<file path="src/rtl/j1_irq_ctrl.sv">
// j1_irq_ctrl: interrupt controller for the J1 core.
// Latches rising edges on irq_src into PEND. IO registers at BASE+0/2/4/6
// (PEND W1C, MASK, CTRL, VEC) are decoded on mem_addr[15:3].
// Drives a registered one-cycle `interrupt` that never fires in a cycle
// where code_addr[12] marks an upcoming fetch.
// Optional macro IRQ_SYNC_EN: adds a 2-flop synchronizer on every irq_src line.
//
// state | meaning
// IDLE  | waiting for GIE & pending&mask & no fetch hazard
// FIRE  | interrupt high for this one cycle; GIE already auto-cleared
module j1_irq_ctrl #(
    parameter int          NSRC = 8,
    parameter logic [15:0] BASE = 16'h4000
) (
    input  logic            clk,
    input  logic            resetq,
    input  logic [NSRC-1:0] irq_src,
    input  logic [12:0]     code_addr,
    input  logic [15:0]     mem_addr,
    input  logic            io_wr,
    input  logic            io_rd,
    input  logic [15:0]     dout,
    output logic [15:0]     io_rdata,
    output logic            io_rsel,
    output logic            interrupt
);
    typedef enum logic {IDLE = 1'b0, FIRE = 1'b1} state_t;

    localparam int          PADW    = 16 - NSRC;
    localparam logic [12:0] BASE_HI = BASE[15:3];

    state_t          state_q, state_d;
    logic [NSRC-1:0] src_s;
    logic [NSRC-1:0] cur_q, prev_q;
    logic [NSRC-1:0] pend_q, pend_d;
    logic [NSRC-1:0] mask_q, mask_d;
    logic            gie_q, gie_d;
    logic [15:0]     rdata_q, rdata_d;
    logic            rsel_q, rsel_d;
    logic [NSRC-1:0] rise, act;
    logic            any_act, fire_ok, fire;
    logic            hit, wr_pend, wr_mask, wr_ctrl;
    logic [1:0]      off;
    logic [15:0]     vec, rd_mux;
    logic            unused_ok;

    assign unused_ok = &{1'b0, mem_addr[0], code_addr[11:0], dout};

`ifdef IRQ_SYNC_EN
    logic [NSRC-1:0] sync1_q, sync2_q;

    // Two-flop synchronizer for asynchronous source pins.
    always_ff @(posedge clk or negedge resetq) begin
        if (!resetq) begin
            sync1_q <= '0;
            sync2_q <= '0;
        end else begin
            sync1_q <= irq_src;
            sync2_q <= sync1_q;
        end
    end
    assign src_s = sync2_q;
`else
    assign src_s = irq_src;
`endif

    assign hit     = (mem_addr[15:3] == BASE_HI);
    assign off     = mem_addr[2:1];
    assign wr_pend = io_wr & hit & (off == 2'd0);
    assign wr_mask = io_wr & hit & (off == 2'd1);
    assign wr_ctrl = io_wr & hit & (off == 2'd2);

    assign rise    = cur_q & ~prev_q;
    assign act     = pend_q & mask_q;
    assign any_act = |act;

    // A CTRL write clearing GIE in the same cycle takes precedence over firing.
    assign fire_ok = gie_q & any_act & ~code_addr[12] & ~interrupt
                   & ~(wr_ctrl & ~dout[0]);

    // Lowest-numbered pending&enabled source, or all-ones when none.
    always_comb begin
        vec = 16'hFFFF;
        for (int i = NSRC - 1; i >= 0; i--) begin
            if (act[i]) vec = {12'd0, 4'(i)};
        end
    end

    // Register file next-state: new edges beat a simultaneous W1C.
    always_comb begin
        pend_d = (pend_q & ~(wr_pend ? dout[NSRC-1:0] : '0)) | rise;
        mask_d = wr_mask ? dout[NSRC-1:0] : mask_q;
        if (fire)         gie_d = 1'b0;
        else if (wr_ctrl) gie_d = dout[0];
        else              gie_d = gie_q;
    end

    // Fire FSM next-state.
    always_comb begin
        state_d = state_q;
        fire    = 1'b0;
        case (state_q)
            IDLE: begin
                if (fire_ok) begin
                    state_d = FIRE;
                    fire    = 1'b1;
                end
            end
            FIRE:    state_d = IDLE;
            default: state_d = IDLE;
        endcase
    end

    // Read mux and read-port next-state; misses keep the last data.
    always_comb begin
        case (off)
            2'd0:    rd_mux = {{PADW{1'b0}}, pend_q};
            2'd1:    rd_mux = {{PADW{1'b0}}, mask_q};
            2'd2:    rd_mux = {any_act, 14'd0, gie_q};
            default: rd_mux = vec;
        endcase
        rdata_d = rdata_q;
        rsel_d  = rsel_q;
        if (io_rd) begin
            rsel_d = hit;
            if (hit) rdata_d = rd_mux;
        end
    end

    // All controller state.
    always_ff @(posedge clk or negedge resetq) begin
        if (!resetq) begin
            state_q <= IDLE;
            cur_q   <= '0;
            prev_q  <= '0;
            pend_q  <= '0;
            mask_q  <= '0;
            gie_q   <= 1'b0;
            rdata_q <= 16'd0;
            rsel_q  <= 1'b0;
        end else begin
            state_q <= state_d;
            cur_q   <= src_s;
            prev_q  <= cur_q;
            pend_q  <= pend_d;
            mask_q  <= mask_d;
            gie_q   <= gie_d;
            rdata_q <= rdata_d;
            rsel_q  <= rsel_d;
        end
    end

    assign interrupt = (state_q == FIRE);
    assign io_rdata  = rdata_q;
    assign io_rsel   = rsel_q;
endmodule
</file>
<file path="config.mk">
export PLATFORM = asap7
export DESIGN_NAME = j1_irq_ctrl
export DESIGN_NICKNAME = d
export VERILOG_FILES = /design/src/rtl/j1_irq_ctrl.sv
export SDC_FILE = /design/constraint.sdc
export NUM_CORES = 1
export LEC_CHECK = 0
export BUFFER_PORTS_ARGS = -buffer_cell BUFx4_ASAP7_75t_R
export CAP_MARGIN = 20
export CORE_MARGIN = 1.5
export CORE_UTILIZATION = 56
export CORNER = TC
export CTS_CLUSTER_DIAMETER = 25
export DETAILED_ROUTE_END_ITERATION = 7
export HOLD_SLACK_MARGIN = 6.0
export PLACE_DENSITY = 0.95
export SLEW_MARGIN = 20
export SYNTH_ARGS = -nofsm -noshare
export SYNTH_HDL_FRONTEND = slang
export SYNTH_SLANG_ARGS = --single-unit
</file>
<file path="constraint.sdc">
# times in ps, capacitances in fF
create_clock -name clk -period 680 [get_ports clk]
set_input_delay 34 -clock clk [delete_from_list [all_inputs] [get_ports clk]]
set_output_delay 34 -clock clk [all_outputs]
set_load 1 [all_outputs]
</file>
==> reports/results.tsv, run 1 <==
stage	metric	value	unit
timing	skew	5.63	ps
power_and_ir_drop	p_leak	0.0343	uW
route	wl_per_cell	1.54	um
timing	min_period_over_period	0.393	
timing	hold_violations	0	
cells_and_area	multi_input_area	11.4	um^2
cells_and_area	regArea	17.1	um^2
power_and_ir_drop	powerDensity	2880	nW/um^2
setup_path	worst_path_max_delay_cell	DFFASRHQNx1	
floorplan	ios	75	
floorplan	start_util	0.576	
cells_and_area	nNetsFinal	376	
global_routing	top_usage_layer	M3	
synth	syn_area_per_cell	0.156	um^2
clock_network	cts-root-buf	BUFx2	
clock_network	cts_buffers	5	
worst_hold_path	worstHoldStart	code_addr[12]	
route	drt-total-wl	575	um
setup_path	end_kind	flip-flop	
clock_network	cts_buffer_depth	2	
global_routing	overflow	0	
power_and_ir_drop	power	120	uW
synth	synth.most_common_cell	DFFASRHQNx1	
flow_run	cap_violations	0	
clock_network	cts_sinks	45	
synth	synth_ff_type	DFFASRHQNx1	
timing	setup_violations	0	
setup_path	cp_data_required_time	714	ps
floorplan	fp.dieW	10.4	um
synth	synth.top_cell.area_share	0.549	
timing	min_period	267	ps
setup_path	slowest_delay	86	ps
synth	yosys_warnings	1	
global_routing	grt_pass1_vias	2191	
synth	synth.cell_area	31.1	um^2
global_routing	track_usage	0.0661	
cells_and_area	n_fill_cell	262	
timing	tightest_slew	140	ps
placed_design	post_dp_cell_area	38.9	um^2
floorplan	placementRows	27	
global_routing	grt_max_degree	46	
setup_path	crit_type	reg2reg	
floorplan	die_area	109	um^2
route	drt-initial-drc-count	51	
cells_and_area	diodes	0	
placed_design	gp_congestion	0.526	
clock_network	clk_pin_slew	38	ps
setup_path	crit_path_start	pend_q[2]	
synth	synthTopCellsByCount	DFFASRHQNx1 (45), INVx1 (33), AO21x1 (17)	
worst_hold_path	hold_path_class	in2reg	
floorplan	core-area	53.9	um^2
setup_path	crit_path_max_fanout	7	
placed_design	dpl.hpwl	462	um
global_routing	use_m3	0.137	
cells_and_area	synthToLayoutAreaGrowth	33.6	%
timing	max_slew_margin	0.561	
timing	final_max_slew_viol_count	0	
route	drc	0	
floorplan	die_h	10.4	um
timing	fmax	3740	MHz
setup_path	cp.arrival	302	ps
placed_design	portBuffers	53	
route	routed_via_density	5.90	
synth	synth-seq-area-share	0.549	
cells_and_area	drive_gt1_frac	0.395	
route	num_vias	2202	
cells_and_area	post-route-util	0.770	
synth	synth_seq_cells	45	
timing	fin_ws	413	ps
timing	rsz0062_at_grt	no	
clock_network	h-tree-depth	2	
timing	fin_tns_setup	0	ps
setup_path	path_cells	OA22x2 > AND4x1 > NAND2x1 > OA211x2 > AOI21x1	
synth	synth_area_leaders	DFFASRHQNx1 (55%), AOI21x1 (6.0%), AO21x1 (4.8%)	
global_routing	grtUsagem4	0.0270	
status	run_status	finished, final reports clean	
global_routing	grt_pass1_wl	959	um
placed_design	pre_cts_ws	383	ps
cells_and_area	post-route-cell-area	41.5	um^2
route	firstDrtPassIters	4	
synth	ys_types	26	
global_routing	grtUsagem2	0.126	
power_and_ir_drop	vdd_drop_max	0.00109	V
setup_path	worst_setup_path_start_kind	flip-flop	
clock_network	clkLatencyLatePin	55	ps
clock_network	post-cts-setup-buffers	0	
synth	synth_cells	199	
clock_network	cts_tree	done	
route	ant_nets	0	
setup_path	rr_startpoint	pend_q[2]	
synth	synthArstFlopShare	1.00	
synth	synth_top_area_cell	DFFASRHQNx1	
cells in the final DEF (no fill, tap or decap), types with 2 or more instances in the layout:
cell          n
OA21x2       11
BUFx4        53
OR4x1         3
OA211x2       7
OA222x2       2
INVx1        33
OR3x1         5
AOI21x1      16
TIEHIx1      45
AND5x2        2
BUFx2        32
NOR2x1        6
AND2x2        9
AND4x1        3
OA22x2        4
AO21x1       17
NAND2x1      11
DFFASRHQNx1  45
AND3x1        5
OR2x2         3
OAI21x1       2
cell type report:
class / instances / share of cell area
clock buffers: 6 / 0.0137
clock inverters: 1 / 0.00176
inverters: 33 / 0.0348
multi-input cells: 109 / 0.276
flip-flops and latches: 45 / 0.411
well taps: 54 / 0.0379
tie cells: 45 / 0.0474
repair buffers: 80 / 0.178
power breakdown:
group,switching [uW],internal (uW),leakage (uW)
clock network,23.7,14.3,0.000725
logic,8.27,8.75,0.0250
registers,0.706,63.8,0.00859
registers in the layout (all words and copies together), names as in the netlist:
signal and count:
pend_q 8, io_rsel 1, interrupt 1, cur_q 8, io_rdata 10, gie_q 1, mask_q 8, prev_q 8
repair_timing:
item                                   in CTS  in global routing
gates resized for setup                     0                  0
endpoints found under the hold margin      63                  6
hold buffers                               25                  2
per-layer routing:
metal	vias to the layer above	routed length, um
M1	856	-
M2	1193	182
M3	120	289
M4	33	57
M5	0	45
M6	0	0
M7	-	0
cell families after synthesis:
logic type | after synthesis | share of synthesized area
DFF | 45 | 0.549
other | 1 | 0.00141
AOI/OAI and AO/OA | 60 | 0.213
and+or+nand+nor | 49 | 0.156
buffers and inverters | 44 | 0.0812
through the flow:
step                      hold WS (ps)  instances
after CTS                         6.16        371
final                             8.84        373
after global placement            46.5        339
after detailed placement          46.6        339
after floorplan                   12.8        243
after global routing              7.71        373
worst max-delay path: cells and delay by family (launching register included):
family           cells  cell delay, ps
AO/OA/AOI/OAI        3              97
flip-flops           1              86
AND/OR/NAND/NOR      2              64
final timing paths:
| path | end | slack, ps | depth (start not counted) |
|---|---|---|---|
| hold reg to reg | prev_q[2] | 45 | 1 |
| setup reg to reg | io_rdata[4] | 413 | 5 |
| hold / removal | interrupt | 9 | 3 |
| min in group asynchronous | pend_q[1] | 20 | 3 |
| setup / recovery | io_rdata[4] | 413 | 5 |
| max in group asynchronous | io_rdata[3] | 620 | 3 |
No activity file was read; power rests on OpenSTA's default activity.
==> inputs of run 2 (changes only) <==
CORE_UTILIZATION = 52   (was 56)
PLACE_DENSITY = 0.92   (was 0.95)
clock period = 270 ps   (was 680 ps; I/O delays follow)
==> run 2 against run 1 <==
Final cell count rose by 13%. Cell area rose by 9.3%. First-iteration DRC count fell by 24%. Count of clock-buffer cells in the layout fell by 1. Sequential power rose to 2.5 times the previous value. Fmax rose by 10%. Flip-flop and latch count did not move. Clock skew rose by 0.72 ps. Setup slack got worse by 380 ps. Highest routed layer unchanged.
==> reports/results.tsv, run 2 (same netlist as run 1, synthesis figures left out) <==
stage	metric	value	unit	change
clock_network	cts_buffer_depth	2		unchanged
power_and_ir_drop	powerDensity	6840	nW/um^2	+140%
power_and_ir_drop	vdd_drop_max	0.00220	V	+100%
timing	setup_violations	0		unchanged
worst_hold_path	hold_path_class	in2reg		
route	drt-total-wl	618	um	+7.5%
cells_and_area	multi_input_area	11.4	um^2	unchanged
clock_network	cts_sinks	45		unchanged
setup_path	cp_data_required_time	311	ps	-403 ps
clock_network	cts-root-buf	BUFx2		
placed_design	portBuffers	53		unchanged
route	wl_per_cell	1.46	um	-5.0%
clock_network	clk_pin_slew	46	ps	+8 ps
route	routed_via_density	5.64		-4.4%
route	drc	0		unchanged
floorplan	placementRows	28		+3.7%
clock_network	postCtsHoldBufs	57		+130%
flow_run	cap_violations	0		unchanged
floorplan	die_h	10.7	um	+2.7%
floorplan	fp.dieW	10.7	um	+2.7%
setup_path	cp.arrival	283	ps	-18 ps
clock_network	cts_buffers	5		unchanged
route	ant_nets	0		unchanged
setup_path	crit_path_max_fanout	7		unchanged
clock_network	cts_tree	done		
timing	final_max_slew_viol_count	0		unchanged
global_routing	grt_max_degree	46		unchanged
cells_and_area	post-route-cell-area	45.4	um^2	+9.3%
setup_path	crit_type	reg2reg		
timing	fmax	4130	MHz	+10%
clock_network	post-cts-setup-buffers	0		unchanged
placed_design	post_dp_cell_area	40.4	um^2	+3.7%
timing	hold_violations	0		unchanged
timing	min_period	242	ps	-25.1 ps
global_routing	grt_pass1_wl	1010	um	+5.0%
power_and_ir_drop	p_leak	0.0396	uW	+15%
clock_network	clkLatencyLatePin	58	ps	+4 ps
floorplan	die_area	115	um^2	+5.5%
placed_design	gp_congestion	0.519		-1.4%
floorplan	start_util	0.536		-0.0401
timing	fin_tns_setup	0	ps	unchanged
route	firstDrtPassIters	4		unchanged
floorplan	ios	75		unchanged
clock_network	h-tree-depth	2		unchanged
timing	max_slew_margin	0.404		-0.157
route	drt-initial-drc-count	39		-24%
setup_path	end_kind	flip-flop		
timing	fin_ws	27.9	ps	-385 ps
cells_and_area	diodes	0		unchanged
floorplan	core-area	58.0	um^2	+7.5%
cells_and_area	layout_common_cells	BUFx2 (62), BUFx4 (53), DFFASRHQNx1 (45), TIEHIx1 (45), INVx1 (33)		
cells_and_area	regArea	17.1	um^2	unchanged
placed_design	dpl.hpwl	441	um	-4.5%
placed_design	pre_cts_ws	24.9	ps	-358 ps
status	run_status	finished, final reports clean		
timing	skew	6.35	ps	+0.720 ps
timing	rsz0062_at_grt	no		
cells_and_area	nNetsFinal	422		+12%
route	num_vias	2382		+8.2%
timing	min_period_over_period	0.897		+0.504
cells_and_area	largest_reg_flops	10		unchanged
setup_path	worst_setup_path_start_kind	flip-flop		
cells_and_area	synthToLayoutAreaGrowth	46.1	%	
timing	tightest_slew	191	ps	+50.2 ps
clock_network	cts_resized	0		unchanged
cells_and_area	n_fill_cell	262		unchanged
global_routing	overflow	0		unchanged
cells_and_area	final_common_cell	BUFx2		
cells_and_area	drive_gt1_frac	0.473		+0.0777
global_routing	grt_pass1_vias	2348		+7.2%
global_routing	track_usage	0.0685		+0.00238
==> run 2: report_power, final <==
part	switching [uW]	internal (uW)
Sequential	1.77	161
Clock	71.4	26.2
Combinational	22.9	27.6
Total	96.1	214
==> run 2: area by class of cell <==
class                      instances  area share
sequential                        45       0.376
tie                               45      0.0434
timing repair buffer             126       0.242
multi-input combinational        109       0.252
tap                               56      0.0360
clock buffer                       5     0.00803
inverter                          33      0.0318
clock inverter                     3      0.0112
==> run 2: per-layer routing <==
metal	vias up	wire, um	track usage
M1	949	-	-
M2	1260	189	0.127
M3	136	318	0.147
M4	37	63	0.0299
M5	0	46	0.0306
M6	0	0	0
M7	-	0	0
==> run 2: worst paths after layout <==
kind	slack, ps	from	depth (start not counted)	endpoint
max	28	pend_q[7]	5	io_rdata[3]
min	9	mem_addr[2]	4	io_rdata[3]
max reg2reg	28	pend_q[7]	5	io_rdata[3]
min reg2reg	47	cur_q[2]	1	prev_q[2]
max in group asynchronous	205	resetq	3	io_rdata[14]
min in group asynchronous	20	resetq	3	cur_q[0]
==> run 2: critical path, cell delays in order, from the launching register on <==
cell and delay, ps:
DFFASRHQNx1 75, OA22x2 28, AND4x1 41, NAND2x1 23
OA211x2 46, AOI21x1 13
==> run 2: through the flow <==
stage | power (uW) | utilization | cells | hold WS [ps]
after floorplan | 183 | - | 243 | -7.66
after global placement | 203 | 0.696 | 357 | 26.0
after detailed placement | 204 | 0.696 | 357 | 26.1
after CTS | 310 | 0.783 | 422 | 7.45
after global routing | 320 | 0.783 | 422 | 7.20
final | 310 | 0.783 | 422 | 8.81
==> inputs of run 3 (changes only) <==
CORE_ASPECT_RATIO = 1.75   (was unset)
==> run 3 against run 2 <==
Via count is 3.3% higher. Core utilization up 1.2 points. Clock power hardly changed. Count of clock-buffer cells in the layout unchanged. Register-to-register slack got worse by 6 ps. Clock skew increased by 0.59 ps. Final cell count increased by 4.0%. Fmax down 2.4%. Critical path depth stayed put. Flip-flop and latch count is the same. Power about the same. Critical path type unchanged.
==> reports/results.tsv, run 3 (same netlist as run 1, synthesis figures left out) <==
stage	metric	value	unit	change
floorplan	die_h	13.2	um	+23%
cells_and_area	drive_gt1_frac	0.471		-0.00144
floorplan	die_area	117	um^2	+1.6%
setup_path	rr_startpoint	pend_q[7]		
global_routing	grt_pass1_vias	2516		+7.2%
timing	min_period	248	ps	+6.02 ps
timing	final_max_slew_viol_count	0		unchanged
global_routing	grt_max_degree	46		unchanged
route	ant_nets	0		unchanged
global_routing	overflow	0		unchanged
setup_path	slowest_delay	75	ps	about the same
timing	max_slew_margin	0.414		+0.00965
setup_path	crit_buf_inv	0		unchanged
route	m4_wirelength	56	um	-11%
floorplan	fp.dieW	8.84	um	-18%
setup_path	cp_data_required_time	308	ps	-3 ps
cells_and_area	layout_common_cells	BUFx2 (61), BUFx4 (53), DFFASRHQNx1 (45), TIEHIx1 (45), INVx1 (33)		
timing	tightest_slew	188	ps	-3.09 ps
placed_design	dpl.hpwl	477	um	+8.1%
placed_design	pre_cts_ws	28.9	ps	+4.00 ps
clock_network	cts_sinks	45		unchanged
setup_path	crit_type	reg2reg		
floorplan	ios	75		unchanged
route	wl_per_cell	1.54	um	+5.0%
placed_design	portBuffers	53		unchanged
clock_network	cts-root-buf	BUFx2		
timing	setup_violations	0		unchanged
setup_path	cp_top_family	compound AO/OA/AOI/OAI gates		
worst_hold_path	min_to	gie_q		
floorplan	core-area	57.7	um^2	-0.43%
power_and_ir_drop	powerDensity	6770	nW/um^2	-1.0%
setup_path	end_kind	flip-flop		
timing	hold_violations	0		unchanged
route	firstDrtPassIters	3		-1
floorplan	start_util	0.538		+0.00230
clock_network	cts_tree	done		
status	run_status	finished, final reports clean		
setup_path	r2r_end	io_rdata[4]		
cells_and_area	synthToLayoutAreaGrowth	47.7	%	
route	num_vias	2460		+3.3%
timing	fin_ws	21.9	ps	-6.02 ps
cells_and_area	diodes	0		unchanged
setup_path	r2r_cells	5		unchanged
floorplan	placementRows	37		+32%
route	drc	0		unchanged
clock_network	clk_pin_slew	48	ps	+2 ps
clock_network	h-tree-depth	2		unchanged
clock_network	clkLatencyLatePin	59	ps	about the same
cells_and_area	largest_reg_flops	10		unchanged
route	wl_m2	189	um	unchanged
flow_run	cap_violations	0		unchanged
timing	skew	6.94	ps	+0.587 ps
setup_path	crit_path_start	pend_q[7]		
worst_hold_path	hold_path_class	in2reg		
route	drt-initial-drc-count	52		+33%
timing	fmax	4030	MHz	-2.4%
setup_path	crit_path_max_fanout	7		unchanged
timing	rsz0062_at_grt	no		
setup_path	cp.arrival	287	ps	+3 ps
cells_and_area	post-route-util	0.795		+0.0122
worst_hold_path	worstHoldStart	dout[0]		
route	drt-total-wl	675	um	+9.2%
route	routed_via_density	5.60		-0.72%
worst_hold_path	whs_path_depth	4		unchanged
clock_network	cts_buffer_depth	2		unchanged
setup_path	r2r_slack	22	ps	-6 ps
timing	min_period_over_period	0.919		+0.0223
power_and_ir_drop	vdd_drop_max	0.00488	V	+120%
setup_path	path_cells	OA22x2 > AND4x1 > NAND2x1 > OA211x2 > AOI21x1		
cells_and_area	final_common_cell	BUFx2		
setup_path	worst_setup_path_start_kind	flip-flop		
cells_and_area	nNetsFinal	421		-0.24%
clock_network	cts_buffers	5		unchanged
global_routing	grt_pass1_wl	1140	um	+13%
placed_design	gp_congestion	0.483		-6.9%
power_and_ir_drop	p_leak	0.0397	uW	+0.23%
timing	fin_tns_setup	0	ps	unchanged
route	wl_m3	386	um	+21%
global_routing	track_usage	0.0743		+0.00580
setup_path	worst_path_max_delay_cell	DFFASRHQNx1		
[run 3: cell types whose count changed in the layout (fill, tap and decap cells not counted)]
cell / before / now
BUFx2: 62 / 61
BUFx3: 16 / 15
BUFx6f: 0 / 1
[run 3: timing repair]
item | in CTS | in global routing
hold endpoints to repair | 80 | 0
hold buffers | 56 | 0
setup buffers | 0 | 0
gates resized for setup | 0 | 0
setup endpoints to repair | 0 | 0
[run 3: per-stage QoR]
stage          hold slack (ps)  total power, uW  instances  instance area, um^2
3_3_place_gp              26.0              203        375                 40.9
5_1_grt                   9.14              318        439                 45.9
2_1_floorplan            -7.66              183        243                 33.0
3_5_place_dp              26.1              204        375                 40.9
6_report                  8.93              311        439                 45.9
4_1_cts                   9.54              309        439                 45.9
[run 3: area by class of cell]
cell class              count  area [um^2]
clock buffers               5        0.365
clock inverters             3        0.510
fillers                   238         11.8
inverters                  33         1.44
multi-input cells         109         11.4
flip-flops and latches     45         17.1
well taps                  74         2.16
tie cells                  45         1.97
repair buffers            125         10.9
[run 3: where the power goes]
group / internal (uW) / total [uW] / switching (uW)
sequential: 161 / 162 / 1.81
clock: 26.2 / 97.9 / 71.7
combinational: 27.4 / 50.5 / 23.1
[run 3: how the worst max path moves through the flow]
| stage | cells past startpoint | slack, ps | endpoint |
|---|---|---|---|
| 2_1_floorplan | 5 | 27 | io_rdata[3] |
| 3_3_place_gp | 5 | 29 | io_rdata[4] |
| 3_5_place_dp | 5 | 29 | io_rdata[3] |
| 4_1_cts | 5 | 24 | io_rdata[4] |
| 5_1_grt | 5 | 14 | io_rdata[4] |
| 6_report | 5 | 22 | io_rdata[4] |
[run 3: routing by layer]
layer / track usage / share of wire
M7: 0 / 0
M4: 0.0211 / 0.083
M5: 0.0326 / 0.061
M6: 0 / 0
M3: 0.173 / 0.57
M2: 0.130 / 0.28
[run 3: worst reg2reg max path, stage by stage, from the launching register on]
cell and delay, ps:
DFFASRHQNx1 75, OA22x2 28, AND4x1 41, NAND2x1 24
OA211x2 47, AOI21x1 13
